===== src/rtl/seg_capture_decoder_if.sv =====
// Snooped seven-segment display bus plus the recovered-digit outputs.
// The display driver (or its model) is the master; the capture decoder is the slave.
interface seg_capture_decoder_if #(
  parameter int NUM_DIGITS = 4
);
  logic [6:0]              seg_n;
  logic [NUM_DIGITS-1:0]   an_n;
  logic [4*NUM_DIGITS-1:0] hex_out;
  logic [NUM_DIGITS-1:0]   blank;
  logic [NUM_DIGITS-1:0]   digit_err;
  logic                    frame_valid;

  modport master (
    output seg_n, an_n,
    input  hex_out, blank, digit_err, frame_valid
  );

  modport slave (
    input  seg_n, an_n,
    output hex_out, blank, digit_err, frame_valid
  );
endinterface


===== src/rtl/seg_capture_decoder.sv =====
// Recovers hex digits from a multiplexed active-low seven-segment bus: synchronise,
// require a stable window per digit, inverse-decode, and strobe once per full frame.
module seg_capture_decoder #(
  parameter int NUM_DIGITS    = 4,
  parameter int STABLE_CYCLES = 8
) (
  input logic                  clk,
  input logic                  rst_n,
  seg_capture_decoder_if.slave bus
);
  localparam int CW = $clog2(STABLE_CYCLES + 1);
  localparam int IW = (NUM_DIGITS > 1) ? $clog2(NUM_DIGITS) : 1;

  typedef enum logic [1:0] {IDLE, TRACK, HELD} state_e;

  logic [6:0]              seg_meta_q, seg_sync_q, prev_seg_q;
  logic [NUM_DIGITS-1:0]   an_meta_q, an_sync_q, prev_an_q;
  logic [CW-1:0]           count_q, count_d;
  state_e                  state_q, state_d;
  logic [4*NUM_DIGITS-1:0] hex_q, hex_d;
  logic [NUM_DIGITS-1:0]   blank_q, blank_d;
  logic [NUM_DIGITS-1:0]   err_q, err_d;
  logic [NUM_DIGITS-1:0]   seen_q, seen_d;
  logic                    frame_q, frame_d;

  logic                    one_hot, same, capture;
  logic [IW-1:0]           dig_idx;
  logic [NUM_DIGITS-1:0]   seen_next;
  logic [4:0]              dec;

  // Returns {hit, nibble}; hit=0 for all-off and unmapped patterns.
  function automatic logic [4:0] inv_decode(input logic [6:0] seg);
    unique case (seg)
      7'h40:   return {1'b1, 4'h0};
      7'h79:   return {1'b1, 4'h1};
      7'h24:   return {1'b1, 4'h2};
      7'h30:   return {1'b1, 4'h3};
      7'h19:   return {1'b1, 4'h4};
      7'h12:   return {1'b1, 4'h5};
      7'h02:   return {1'b1, 4'h6};
      7'h78:   return {1'b1, 4'h7};
      7'h00:   return {1'b1, 4'h8};
      7'h10:   return {1'b1, 4'h9};
      7'h08:   return {1'b1, 4'hA};
      7'h03:   return {1'b1, 4'hB};
      7'h27:   return {1'b1, 4'hC};
      7'h21:   return {1'b1, 4'hD};
      7'h06:   return {1'b1, 4'hE};
      7'h0E:   return {1'b1, 4'hF};
      default: return 5'h00;
    endcase
  endfunction

  always_comb begin
    // NOTE: every combinational output gets a default before any branch, so no latch is inferred.
    state_d   = state_q;
    hex_d     = hex_q;
    blank_d   = blank_q;
    err_d     = err_q;
    seen_d    = seen_q;
    frame_d   = 1'b0;
    capture   = 1'b0;
    dig_idx   = '0;
    seen_next = seen_q;

    one_hot = $onehot(~an_sync_q);
    same    = (seg_sync_q == prev_seg_q) && (an_sync_q == prev_an_q);
    dec     = inv_decode(seg_sync_q);

    for (int i = 0; i < NUM_DIGITS; i++) begin
      if (!an_sync_q[i]) dig_idx = IW'(i);
    end

    if (one_hot && same)
      count_d = (count_q == CW'(STABLE_CYCLES)) ? count_q : count_q + 1'b1;
    else
      count_d = '0;

    if (!one_hot) begin
      state_d = IDLE;
    end else begin
      unique case (state_q)
        IDLE:  state_d = TRACK;
        TRACK: if (same && count_q == CW'(STABLE_CYCLES - 1)) begin
                 capture = 1'b1;
                 state_d = HELD;
               end
        HELD:  if (!same) state_d = TRACK;
        default: state_d = IDLE;
      endcase
    end

    if (capture) begin
      if (seg_sync_q == 7'h7F) begin
        blank_d[dig_idx] = 1'b1;
        err_d[dig_idx]   = 1'b0;
      end else if (dec[4]) begin
        hex_d[4*dig_idx +: 4] = dec[3:0];
        blank_d[dig_idx]      = 1'b0;
        err_d[dig_idx]        = 1'b0;
      end else begin
        blank_d[dig_idx] = 1'b0;
        err_d[dig_idx]   = 1'b1;
      end
      seen_next[dig_idx] = 1'b1;
      // A completed frame restarts collection from an empty mask.
      if (&seen_next) begin
        frame_d = 1'b1;
        seen_d  = '0;
      end else begin
        seen_d  = seen_next;
      end
    end
  end

  // NOTE: sequential state uses non-blocking assignments so every flop samples pre-edge values.
  always_ff @(posedge clk or negedge rst_n) begin
    if (!rst_n) begin
      seg_meta_q <= '1;
      seg_sync_q <= '1;
      prev_seg_q <= '1;
      an_meta_q  <= '1;
      an_sync_q  <= '1;
      prev_an_q  <= '1;
      count_q    <= '0;
      state_q    <= IDLE;
      hex_q      <= '0;
      blank_q    <= '0;
      err_q      <= '0;
      seen_q     <= '0;
      frame_q    <= 1'b0;
    end else begin
      seg_meta_q <= bus.seg_n;
      seg_sync_q <= seg_meta_q;
      prev_seg_q <= seg_sync_q;
      an_meta_q  <= bus.an_n;
      an_sync_q  <= an_meta_q;
      prev_an_q  <= an_sync_q;
      count_q    <= count_d;
      state_q    <= state_d;
      hex_q      <= hex_d;
      blank_q    <= blank_d;
      err_q      <= err_d;
      seen_q     <= seen_d;
      frame_q    <= frame_d;
    end
  end

  assign bus.hex_out     = hex_q;
  assign bus.blank       = blank_q;
  assign bus.digit_err   = err_q;
  assign bus.frame_valid = frame_q;
endmodule


===== src/flat_wrapper.sv =====
// flat-port wrapper written by rule: the top's interface ports become plain ports
module seg_capture_decoder_flat 
#(
  parameter int NUM_DIGITS    = 4,
  parameter int STABLE_CYCLES = 8
)
  (clk, rst_n, bus_seg_n, bus_an_n, bus_hex_out, bus_blank, bus_digit_err, bus_frame_valid);
  seg_capture_decoder_if #(.NUM_DIGITS(NUM_DIGITS)) bus_i ();
  input logic clk;
  input logic rst_n;
  input wire logic [$bits(bus_i.seg_n)-1:0] bus_seg_n;
  input wire logic [$bits(bus_i.an_n)-1:0] bus_an_n;
  output wire logic [$bits(bus_i.hex_out)-1:0] bus_hex_out;
  output wire logic [$bits(bus_i.blank)-1:0] bus_blank;
  output wire logic [$bits(bus_i.digit_err)-1:0] bus_digit_err;
  output wire logic [$bits(bus_i.frame_valid)-1:0] bus_frame_valid;
  assign bus_i.seg_n = bus_seg_n;
  assign bus_i.an_n = bus_an_n;
  assign bus_hex_out = bus_i.hex_out;
  assign bus_blank = bus_i.blank;
  assign bus_digit_err = bus_i.digit_err;
  assign bus_frame_valid = bus_i.frame_valid;
  seg_capture_decoder #(.NUM_DIGITS(NUM_DIGITS), .STABLE_CYCLES(STABLE_CYCLES)) u_core (.clk(clk), .rst_n(rst_n), .bus(bus_i));
endmodule

===== config.mk =====
export PLATFORM = asap7
export DESIGN_NAME = seg_capture_decoder_flat
export DESIGN_NICKNAME = d
export VERILOG_FILES = /design/src/rtl/seg_capture_decoder_if.sv /design/src/rtl/seg_capture_decoder.sv /design/src/flat_wrapper.sv
export SDC_FILE = /design/constraint.sdc
export NUM_CORES = 1
export LEC_CHECK = 0
export ABC_AREA = 1
export ABC_CLOCK_PERIOD_IN_PS = 975
export BUFFER_PORTS_ARGS = -buffer_cell BUFx2_ASAP7_75t_R
export CAP_MARGIN = 20
export CORE_MARGIN = 0.75
export CORE_UTILIZATION = 50
export CORNER = WC
export DETAILED_ROUTE_END_ITERATION = 10
export GPL_ROUTABILITY_DRIVEN = 1
export PLACE_DENSITY = 0.69
export SLEW_MARGIN = 20
export SYNTH_ARGS = -nofsm -noshare
export SYNTH_HDL_FRONTEND = slang
export SYNTH_SLANG_ARGS = --single-unit

===== constraint.sdc =====
# times in ps, capacitances in fF
create_clock -name clk -period 975 [get_ports clk]
set_clock_uncertainty 5 [all_clocks]
set_input_delay 97.5 -clock clk [delete_from_list [all_inputs] [get_ports clk]]
set_output_delay 97.5 -clock clk [all_outputs]
set_load 5 [all_outputs]

==> results of run 1 <==
[layout make-up]
cell class / count / area [sq um] / area share, %
timing repair buffer: 52 / 3.82 / 6.36
inverter: 66 / 2.99 / 4.98
sequential: 68 / 25.8 / 42.9
clock inverter: 4 / 0.365 / 0.607
clock buffer: 12 / 1.14 / 1.89
multi-input combinational: 180 / 20.9 / 34.8
tap: 72 / 2.10 / 3.50
tie: 68 / 2.97 / 4.96
[where the power goes]
group	internal [mW]	leakage, nW	switching [mW]
logic	0.00447	409	0.00822
registers	0.0443	146	0.00169
clock network	0.0166	23.9	0.0236
[sequential cells by signal, indices dropped and copies added (netlist names)]
signal,count
u_core.an_sync_q,4
u_core.an_meta_q,4
u_core.seg_sync_q,7
u_core.bus.frame_valid,1
u_core.bus.hex_out,16
u_core.prev_an_q,4
u_core.state_q,2
u_core.seen_q,4
u_core.seg_meta_q,7
u_core.bus.blank,4
u_core.bus.digit_err,4
u_core.count_q,4
u_core.prev_seg_q,7
[placed cells by master, fill, tap and decap left out, types with 8 or more instances in the layout]
master       count
NOR2x2           9
NAND3x1         10
INVx1           61
AND3x1          14
NAND2x1         34
DFFASRHQNx1     68
OAI21x1         27
TIEHIx1         68
NOR2x1          21
AND2x2           8
BUFx2           60
NAND2x2         17
[through the flow]
step | setup slack (ps) | power, mW | utilization (%) | cell area (sq um) | hold WS, ps
after detailed placement | 407 | 0.0600 | 59.2 | 57.5 | 63.2
after global routing | 374 | 0.104 | 61.8 | 60.0 | 0.398
final | 391 | 0.0995 | 61.8 | 60.0 | 13.0
after global placement | 414 | 0.0598 | 59.2 | 57.5 | 62.3
after CTS | 395 | 0.100 | 61.6 | 59.8 | 6.12
after floorplan | 474 | 0.0575 | - | 53.1 | 49.7
[kinds of logic after synthesis]
logic type	Yosys count	share of synthesized area, %
simple gates	125	27.4
xor+xnor	13	4.27
other cells	1	0.0871
flops	68	51.4
compound gates	42	9.85
buf+inv	70	7.00
[worst register-to-register path, stage delays in order (launching register included)]
cell	delay, ps
DFFASRHQNx1	150
XNOR2x1	57
INVx1	20
OAI21x1	39
OR3x1	82
NOR2x2	72
NAND2x2	69
NOR2x2	36
OAI21x1	24
[metal layers]
| metal | global-route usage [%] | up-vias |
|---|---|---|
| M1 | - | 1150 |
| M2 | 16.8 | 1622 |
| M3 | 14.3 | 112 |
| M4 | 2.42 | 22 |
| M5 | 2.23 | 0 |
| M6 | 0 | 0 |
| M7 | 0 | - |
[repair_timing]
action / CTS / global route
hold buffers: 11 / 3
hold endpoints to repair: 11 / 3
setup buffers: 0 / 0
[how the worst min path moves through the flow]
| stage | slack [ps] | to | from |
|---|---|---|---|
| floorplan | 50 | u_core.an_meta_q[0]$_DFF_PN1_ | rst_n |
| global placement | 62 | u_core.seg_sync_q[1]$_DFF_PN1_ | u_core.seg_meta_q[1]$_DFF_PN1_ |
| detailed placement | 63 | u_core.an_sync_q[0]$_DFF_PN1_ | u_core.an_meta_q[0]$_DFF_PN1_ |
| CTS | 6 | u_core.seg_meta_q[6]$_DFF_PN1_ | bus_seg_n[6] |
| global route | 0.4 | u_core.an_meta_q[3]$_DFF_PN1_ | bus_an_n[3] |
| finish | 13 | u_core.an_meta_q[3]$_DFF_PN1_ | bus_an_n[3] |
==> run metrics, run 1 <==
outcome=finished clean; Power per Cell Area=1660 nW/um^2; fmax=1.71 GHz; CP delay by family, top=simple AND/OR/NAND/NOR gates; Fin. Hold Viols=0; Area contributors post-synth=DFFASRHQNx1, OAI21x1, NAND2x1; nets=458; placed cells=492; Die Wd=roughly 12 um; post-detail-place hpwl=568 um; initial core utilization=51.7%; Setup crit start kind=flop; DR vias/cell=~5.6; CP Max Fanout=8; post-synth top area share=roughly half; fill cell count=approximately 530; row count=36; Data required, critical path=1034 ps; Max Slew Vio Count=0; Async S/R FF share, synth=100%; Hold Crit Class=in2reg; clock root cell=BUFx2; cells along the critical path=XNOR2x1, INVx1, OAI21x1, OR3x1, NOR2x2, NAND2x2, NOR2x2, OAI21x1; CTS Sinks=68; crit path time final=584 ps; Yosys cell types=30; M3 wire length=378 um; Worst-path clk slew=55 ps; critical path depth=8; clock tree buffer depth=2; worst setup path class=reg2reg; antenna fix cells=0; routed wl M4=47 um; post-cts gate resize count=0; total gr overflow=0; H-tree depth=3; count leader, synth=DFFASRHQNx1; crit path DAT=643 ps; final clock period utilization by the worst path=59.9%; Yosys warnings=1; I/O Buffers=37; critical path's slowest cell=DFFASRHQNx1; TritonCTS Buffers=9; post-synthesis area per instance=0.157 sq um; Critical Path Sink Type=flop; boundary pin count=38; synthesized area=50.2 sq um; Setup TNS=0 ps; GRT Total Usage=7.27%; vias in the first global route=2,799; top post-synthesis cells by count=DFFASRHQNx1, INVx1, NAND2x1, OAI21x1, NOR2x1; worst r2r src=u_core.an_sync_q[3]$_DFF_PN1_; Core ar.=a little under 100 sq um; DR vias=around 2,900; final non-filler cell total=roughly 520; Layout area overhead=19.6%; RSZ-0062 raised after global routing=false; setup slack, reg-to-reg=around 390 ps; Worst-Skew Late Latency=97 ps; r2r worst-path depth=8; average wire per standard cell=1.38 um; RR Endpoint=u_core.bus.hex_out[13]$_DFFE_PN0P_; area leader, netlist=DFFASRHQNx1; wirelength, routed=a little over 700 um; Largest stage delay, worst path=150 ps; top layer in use=M5; share of cells above drive strength 1=27.1%; DRC=0; Die Y=approximately 12 um; sequential fraction of the synthesis area=51.4%; DRT iter0 DRCs=61; max_slew headroom=33.7%; die area=133 sq um; Worst-Margin Slew=212 ps; Main synth FF type=DFFASRHQNx1; 1st-pass router iterations=3; crit path capture=u_core.bus.hex_out[13]$_DFFE_PN0P_; max_cap viols=0; RePlAce Congestion=0.557; M2 wire length=276 um; crit path buf inv count=1; hold depth=2; largest net degree at the start of global routing=43; Final setup viols=0; Leak=579 nW; flip-flop and latch count after synthesis=68; Antenna Violating Nets Remaining=0; Peak supply drop=660 uV; Setup crit start=u_core.an_sync_q[3]$_DFF_PN1_; CTS tree=done; Synth Instances=319; first-pass GRT wire length=1260 um
No activity file was read; power rests on OpenSTA's default activity.
==> run 2, diff against run 1 <==
--- a/config.mk
+++ b/config.mk
@@ -6,7 +6,7 @@
 export NUM_CORES = 1
 export LEC_CHECK = 0
 export ABC_AREA = 1
-export ABC_CLOCK_PERIOD_IN_PS = 975
+export ABC_CLOCK_PERIOD_IN_PS = 509
 export BUFFER_PORTS_ARGS = -buffer_cell BUFx2_ASAP7_75t_R
 export CAP_MARGIN = 20
 export CORE_MARGIN = 0.75
@@ -14,7 +14,7 @@
 export CORNER = WC
 export DETAILED_ROUTE_END_ITERATION = 10
 export GPL_ROUTABILITY_DRIVEN = 1
-export PLACE_DENSITY = 0.69
+export PLACE_DENSITY = 0.72
 export SLEW_MARGIN = 20
 export SYNTH_ARGS = -nofsm -noshare
 export SYNTH_HDL_FRONTEND = slang
==> constraint.sdc (replaced) <==
# times in ps, capacitances in fF
create_clock -name clk -period 509 [get_ports clk]
set_clock_uncertainty 5 [all_clocks]
set_input_delay 50.9 -clock clk [delete_from_list [all_inputs] [get_ports clk]]
set_output_delay 50.9 -clock clk [all_outputs]
set_load 5 [all_outputs]
==> run metrics, run 2 (synthesized netlist as in run 1, its figures left out) <==
outcome=finished clean; Layout area overhead=24.9%; share of cells above drive strength 1=32.1%; Worst-Margin Slew=~230 ps; crit path time final=491 ps; Worst-path clk slew=56 ps; GRT Total Usage=7.99%; Max Slew Vio Count=0; DRC=0; Die Y=roughly 12 um; Hold Path Sink=u_core.an_meta_q[0]$_DFF_PN1_; TritonCTS Buffers=9; max_slew headroom=29.7%; vias in the first global route=3,090; Leak=slightly above 600 nW; hold wc startpoint=bus_an_n[0]; RR Endpoint=u_core.bus.hex_out[14]$_DFFE_PN0P_; max_cap viols=0; Critical Path Sink Type=flop; Final setup viols=0; routing usage on M2=between 10% and 20%; fmax=2.04 GHz; Die Wd=11.5 um; Antenna Violating Nets Remaining=0; crit path DAT=554 ps; RSZ-0062 raised after global routing=false; fill cell count=505; Setup crit start=u_core.seg_sync_q[5]$_DFF_PN1_; M3 Track Usage GR=17.5%; Core ar.=about 100 sq um; hold depth=4; busiest grt layer=M3; Fin. Hold Viols=0; H-tree depth=3; DR vias/cell=5.61; Data required, critical path=between 500 and 600 ps; clock tree buffer depth=2; nets=491; r2r worst-path depth=10; final clock period utilization by the worst path=96.5%; 1st-pass router iterations=3; routing usage on M4=2.12%; average wire per standard cell=1.46 um; RePlAce Congestion=0.618; wirelength, routed=808 um; setup slack, reg-to-reg=18 ps; commonest non-fill, non-tap cell in the layout=BUFx2; DR vias=3,112; Setup TNS=0 ps; DRT iter0 DRCs=66; CTS tree=done; antenna fix cells=0; Setup crit start kind=flop; worst r2r src=u_core.seg_sync_q[5]$_DFF_PN1_; max FFs per register=16; die area=133 sq um; clock root cell=BUFx2; row count=36; largest net degree at the start of global routing=35; CTS Sinks=68; I/O Buffers=37; initial core utilization=51.7%; CP Max Fanout=8; total chip power=about 0.20 mW; post-detail-place hpwl=611 um; boundary pin count=38; Peak supply drop=1300 uV; first-pass GRT wire length=1380 um; worst setup path class=reg2reg; total gr overflow=0; Power per Cell Area=3160 nW/um^2; Worst-Skew Late Latency=97 ps; commonest cells after routing, fill and taps aside=BUFx2, DFFASRHQNx1, TIEHIx1; Hold Crit Class=in2reg
[run 2: repair_timing]
| action | in CTS | in global routing |
|---|---|---|
| hold endpoints to repair | 15 | 0 |
| endpoints found under the setup margin | 0 | 16 |
| setup buffers | 0 | 3 |
| hold buffers | 35 | 0 |
| gates resized for setup | 0 | 0 |
[run 2: metrics by stage]
step                instance area (sq um)  worst slack [ps]  hold WS, ps  instances  util (%)
finish                               62.7              17.8         17.8        555      64.6
global route                         62.7             0.702         9.06        555      64.6
CTS                                  62.3             0.112         14.4        552      64.2
detailed placement                   58.2              7.05         52.8        501      59.9
global placement                     58.2              11.8         52.6        501      59.9
floorplan                            53.1              7.91         3.06        386         -
[run 2: per-layer routing]
layer / up-vias / wire length (um)
M1: 1216 / -
M2: 1716 / 282
M3: 158 / 443
M4: 22 / 63
M5: 0 / 19
M6: 0 / 0
M7: - / 0
[run 2: final cells by class]
| cell class | instances | area [sq um] | share of cell area (%) |
|---|---|---|---|
| clock buffers | 12 | 1.24 | 1.98 |
| clock inverters | 4 | 0.350 | 0.558 |
| inverters | 66 | 2.99 | 4.77 |
| multi-input cells | 180 | 20.9 | 33.3 |
| flip-flops and latches | 68 | 25.8 | 41.1 |
| well taps | 72 | 2.10 | 3.35 |
| tie cells | 68 | 2.97 | 4.74 |
| repair buffers | 85 | 6.43 | 10.3 |
[run 2: report_power, final]
group / leakage, nW / internal, mW / switching (mW)
logic: 448 / 0.0116 / 0.0179
registers: 146 / 0.0849 / 0.00245
clock network: 25.9 / 0.0353 / 0.0456
total: 620 / 0.132 / 0.0659
[run 2: critical path, stage by stage (launching register included)]
cell and delay (ps):
DFFASRHQNx1 132, INVx2 35, AND3x1 66, NAND2x2 23, OAI21x1 22, NOR2x2 30
INVx1 19, NOR2x1 24, NAND2x2 49, NAND3x1 33, NAND2x2 20
[run 2: worst max-delay path by stage]
| stage | end | slack [ps] |
|---|---|---|
| 2_1_floorplan | u_core.bus.hex_out[0]$_DFFE_PN0P_ | 8 |
| 3_3_place_gp | u_core.bus.hex_out[13]$_DFFE_PN0P_ | 12 |
| 3_5_place_dp | u_core.bus.hex_out[1]$_DFFE_PN0P_ | 7 |
| 4_1_cts | u_core.bus.hex_out[13]$_DFFE_PN0P_ | 0.1 |
| 5_1_grt | u_core.bus.hex_out[12]$_DFFE_PN0P_ | 0.7 |
| 6_report | u_core.bus.hex_out[14]$_DFFE_PN0P_ | 18 |
==> run 3, diff against run 2 <==
--- a/config.mk
+++ b/config.mk
@@ -5,7 +5,6 @@
 export SDC_FILE = /design/constraint.sdc
 export NUM_CORES = 1
 export LEC_CHECK = 0
-export ABC_AREA = 1
 export ABC_CLOCK_PERIOD_IN_PS = 509
 export BUFFER_PORTS_ARGS = -buffer_cell BUFx2_ASAP7_75t_R
 export CAP_MARGIN = 20
==> run metrics, run 3 <==
synthesized area=47.7 sq um; top post-synthesis cells by count=DFFASRHQNx1, INVx1, AOI21x1, NAND2x1, NOR2x1; die area=127 sq um; max FFs per register=16; boundary pin count=38; I/O Buffers=37; TritonCTS Buffers=9; CP Max Fanout=4; post-synth top area share=54.0%; Main synth FF type=DFFASRHQNx1; failing checks=setup timing; count leader, synth=DFFASRHQNx1; Final setup viols=10; crit path time final=517 ps; clock tree buffer depth=2; antenna fix cells=0; total gr overflow=0; first-pass GRT wire length=approximately 1400 um; Async S/R FF share, synth=100%; Setup crit start kind=flop; Worst-Skew Late Latency=between 90 and 100 ps; setup slack, reg-to-reg=-8 ps; total chip power=approximately 0.18 mW; nets=roughly 490; average wire per standard cell=1.50 um; post-synthesis area per instance=0.161 sq um; 1st-pass router iterations=2; fin area=61.3 sq um; Layout area overhead=28.5%; outcome=complete, but fails checks; DP Area=56.5 sq um; area leader, netlist=DFFASRHQNx1; commonest non-fill, non-tap cell in the layout=BUFx2; Die Y=11.3 um; clock root cell=BUFx2; Core ar.=just over 90 sq um; RR Endpoint=u_core.seen_q[0]$_DFFE_PN0P_; Hold Crit Class=in2async; Setup WS pre-CTS=-4.58 ps; RSZ-0062 raised after global routing=true; max_slew headroom=27.5%; r2r worst-path depth=7; H-tree depth=3; Antenna Violating Nets Remaining=0; row count=35; Peak supply drop=around 1100 uV; commonest cells after routing, fill and taps aside=BUFx2, DFFASRHQNx1, TIEHIx1; Worst-Margin Slew=around 230 ps; DR vias/cell=around 5.9; fmax=1.94 GHz; CTS tree=done; Yosys cell types=31; Critical Path Sink Type=flop; flip-flop and latch count after synthesis=68; vias in the first global route=3,161; Yosys warnings=1; initial core utilization=between 50 and 60%; post-detail-place hpwl=634 um; max_cap viols=0; DRT iter0 DRCs=63; DR vias=about 3,300; CTS Sinks=68; Worst-path clk slew=51 ps; Leak=643 nW; DRC=0; worst r2r src=u_core.seg_sync_q[1]$_DFF_PN1_; largest net degree at the start of global routing=38; Data required, critical path=570 ps; Die Wd=11.3 um; wirelength, routed=829 um; RePlAce Congestion=0.544; worst setup path class=reg2reg; crit path DAT=578 ps; final clock period utilization by the worst path=102%; sequential fraction of the synthesis area=54.0%; Power per Cell Area=~3000 nW/um^2; GRT Total Usage=8.67%; Fin. Hold Viols=0; fin worst setup slack=-7.76 ps; Synth Instances=297; share of cells above drive strength 1=38.7%; Area contributors post-synth=DFFASRHQNx1, INVx1, AOI21x1; Max Slew Vio Count=0
run 3: metrics by stage:
stage,setup TNS [ps],instances,util [%],hold slack [ps]
after floorplan,-79.8,364,-,3.06
after global placement,-6.45,494,61.5,52.6
after detailed placement,-16.5,494,61.5,52.8
after CTS,-80.0,545,66.1,1.58
after global routing,-215,551,66.8,12.3
final,-45.1,551,66.8,20.4
run 3: worst max path at each step:
stage	slack, ps	cells after the start	end	from
global placement	-3	6	u_core.bus.hex_out[10]$_DFFE_PN0P_	u_core.seg_sync_q[1]$_DFF_PN1_
CTS	-11	7	u_core.bus.digit_err[2]$_DFFE_PN0P_	u_core.an_sync_q[1]$_DFF_PN1_
global route	-19	7	u_core.bus.digit_err[2]$_DFFE_PN0P_	u_core.seg_sync_q[1]$_DFF_PN1_
detailed placement	-5	7	u_core.seen_q[3]$_DFFE_PN0P_	u_core.seg_sync_q[1]$_DFF_PN1_
floorplan	-10	8	u_core.bus.hex_out[4]$_DFFE_PN0P_	u_core.an_sync_q[1]$_DFF_PN1_
finish	-8	7	u_core.seen_q[0]$_DFFE_PN0P_	u_core.seg_sync_q[1]$_DFF_PN1_
run 3: cell families after synthesis:
family                    count (synthesis)  share of synthesized area, %
AOI/OAI and AO/OA                        62                          15.4
xor gates and xnor gates                 15                          5.13
buffers and inverters                    71                          9.41
DFF                                      68                          54.0
other                                     1                        0.0917
and+or+nand+nor                          80                          15.9
run 3: power breakdown:
part / switching (mW) / internal (mW) / leakage [nW]
Sequential: 0.00211 / 0.0846 / 146
Combinational: 0.0150 / 0.0123 / 477
Clock: 0.0417 / 0.0279 / 20.3
Total: 0.0588 / 0.125 / 643
run 3: per-layer routing:
metal	track usage, %	routed length [um]	vias to the layer above
M1	-	-	1275
M2	18.9	290	1797
M3	18.6	441	178
M4	2.16	75	20
M5	2.65	21	0
M6	0	0	0
M7	0	0	-
run 3: critical path, stage by stage, from the launching register on:
cell and delay (ps):
DFFASRHQNx1 121, XOR2x2 51, OR4x1 67, OR3x1 60, BUFx3 37, OR5x1 89
BUFx3 43, AOI21x1 17
run 3: layout make-up:
| class | instances | area, sq um |
|---|---|---|
| fill | 487 | 30.5 |
| tap | 70 | 2.04 |
| inverter | 52 | 2.30 |
| multi-input combinational | 157 | 17.5 |
| tie | 68 | 2.97 |
| sequential | 68 | 25.8 |
| clock buffer | 11 | 1.04 |
| clock inverter | 3 | 0.262 |
| timing repair buffer | 122 | 9.45 |
run 3: timing repair:
item	in CTS	in global routing
hold buffers	34	1
setup endpoints to repair	17	31
resized for setup	5	9
pin swaps	3	7
setup buffers	3	5
endpoints found under the hold margin	14	3
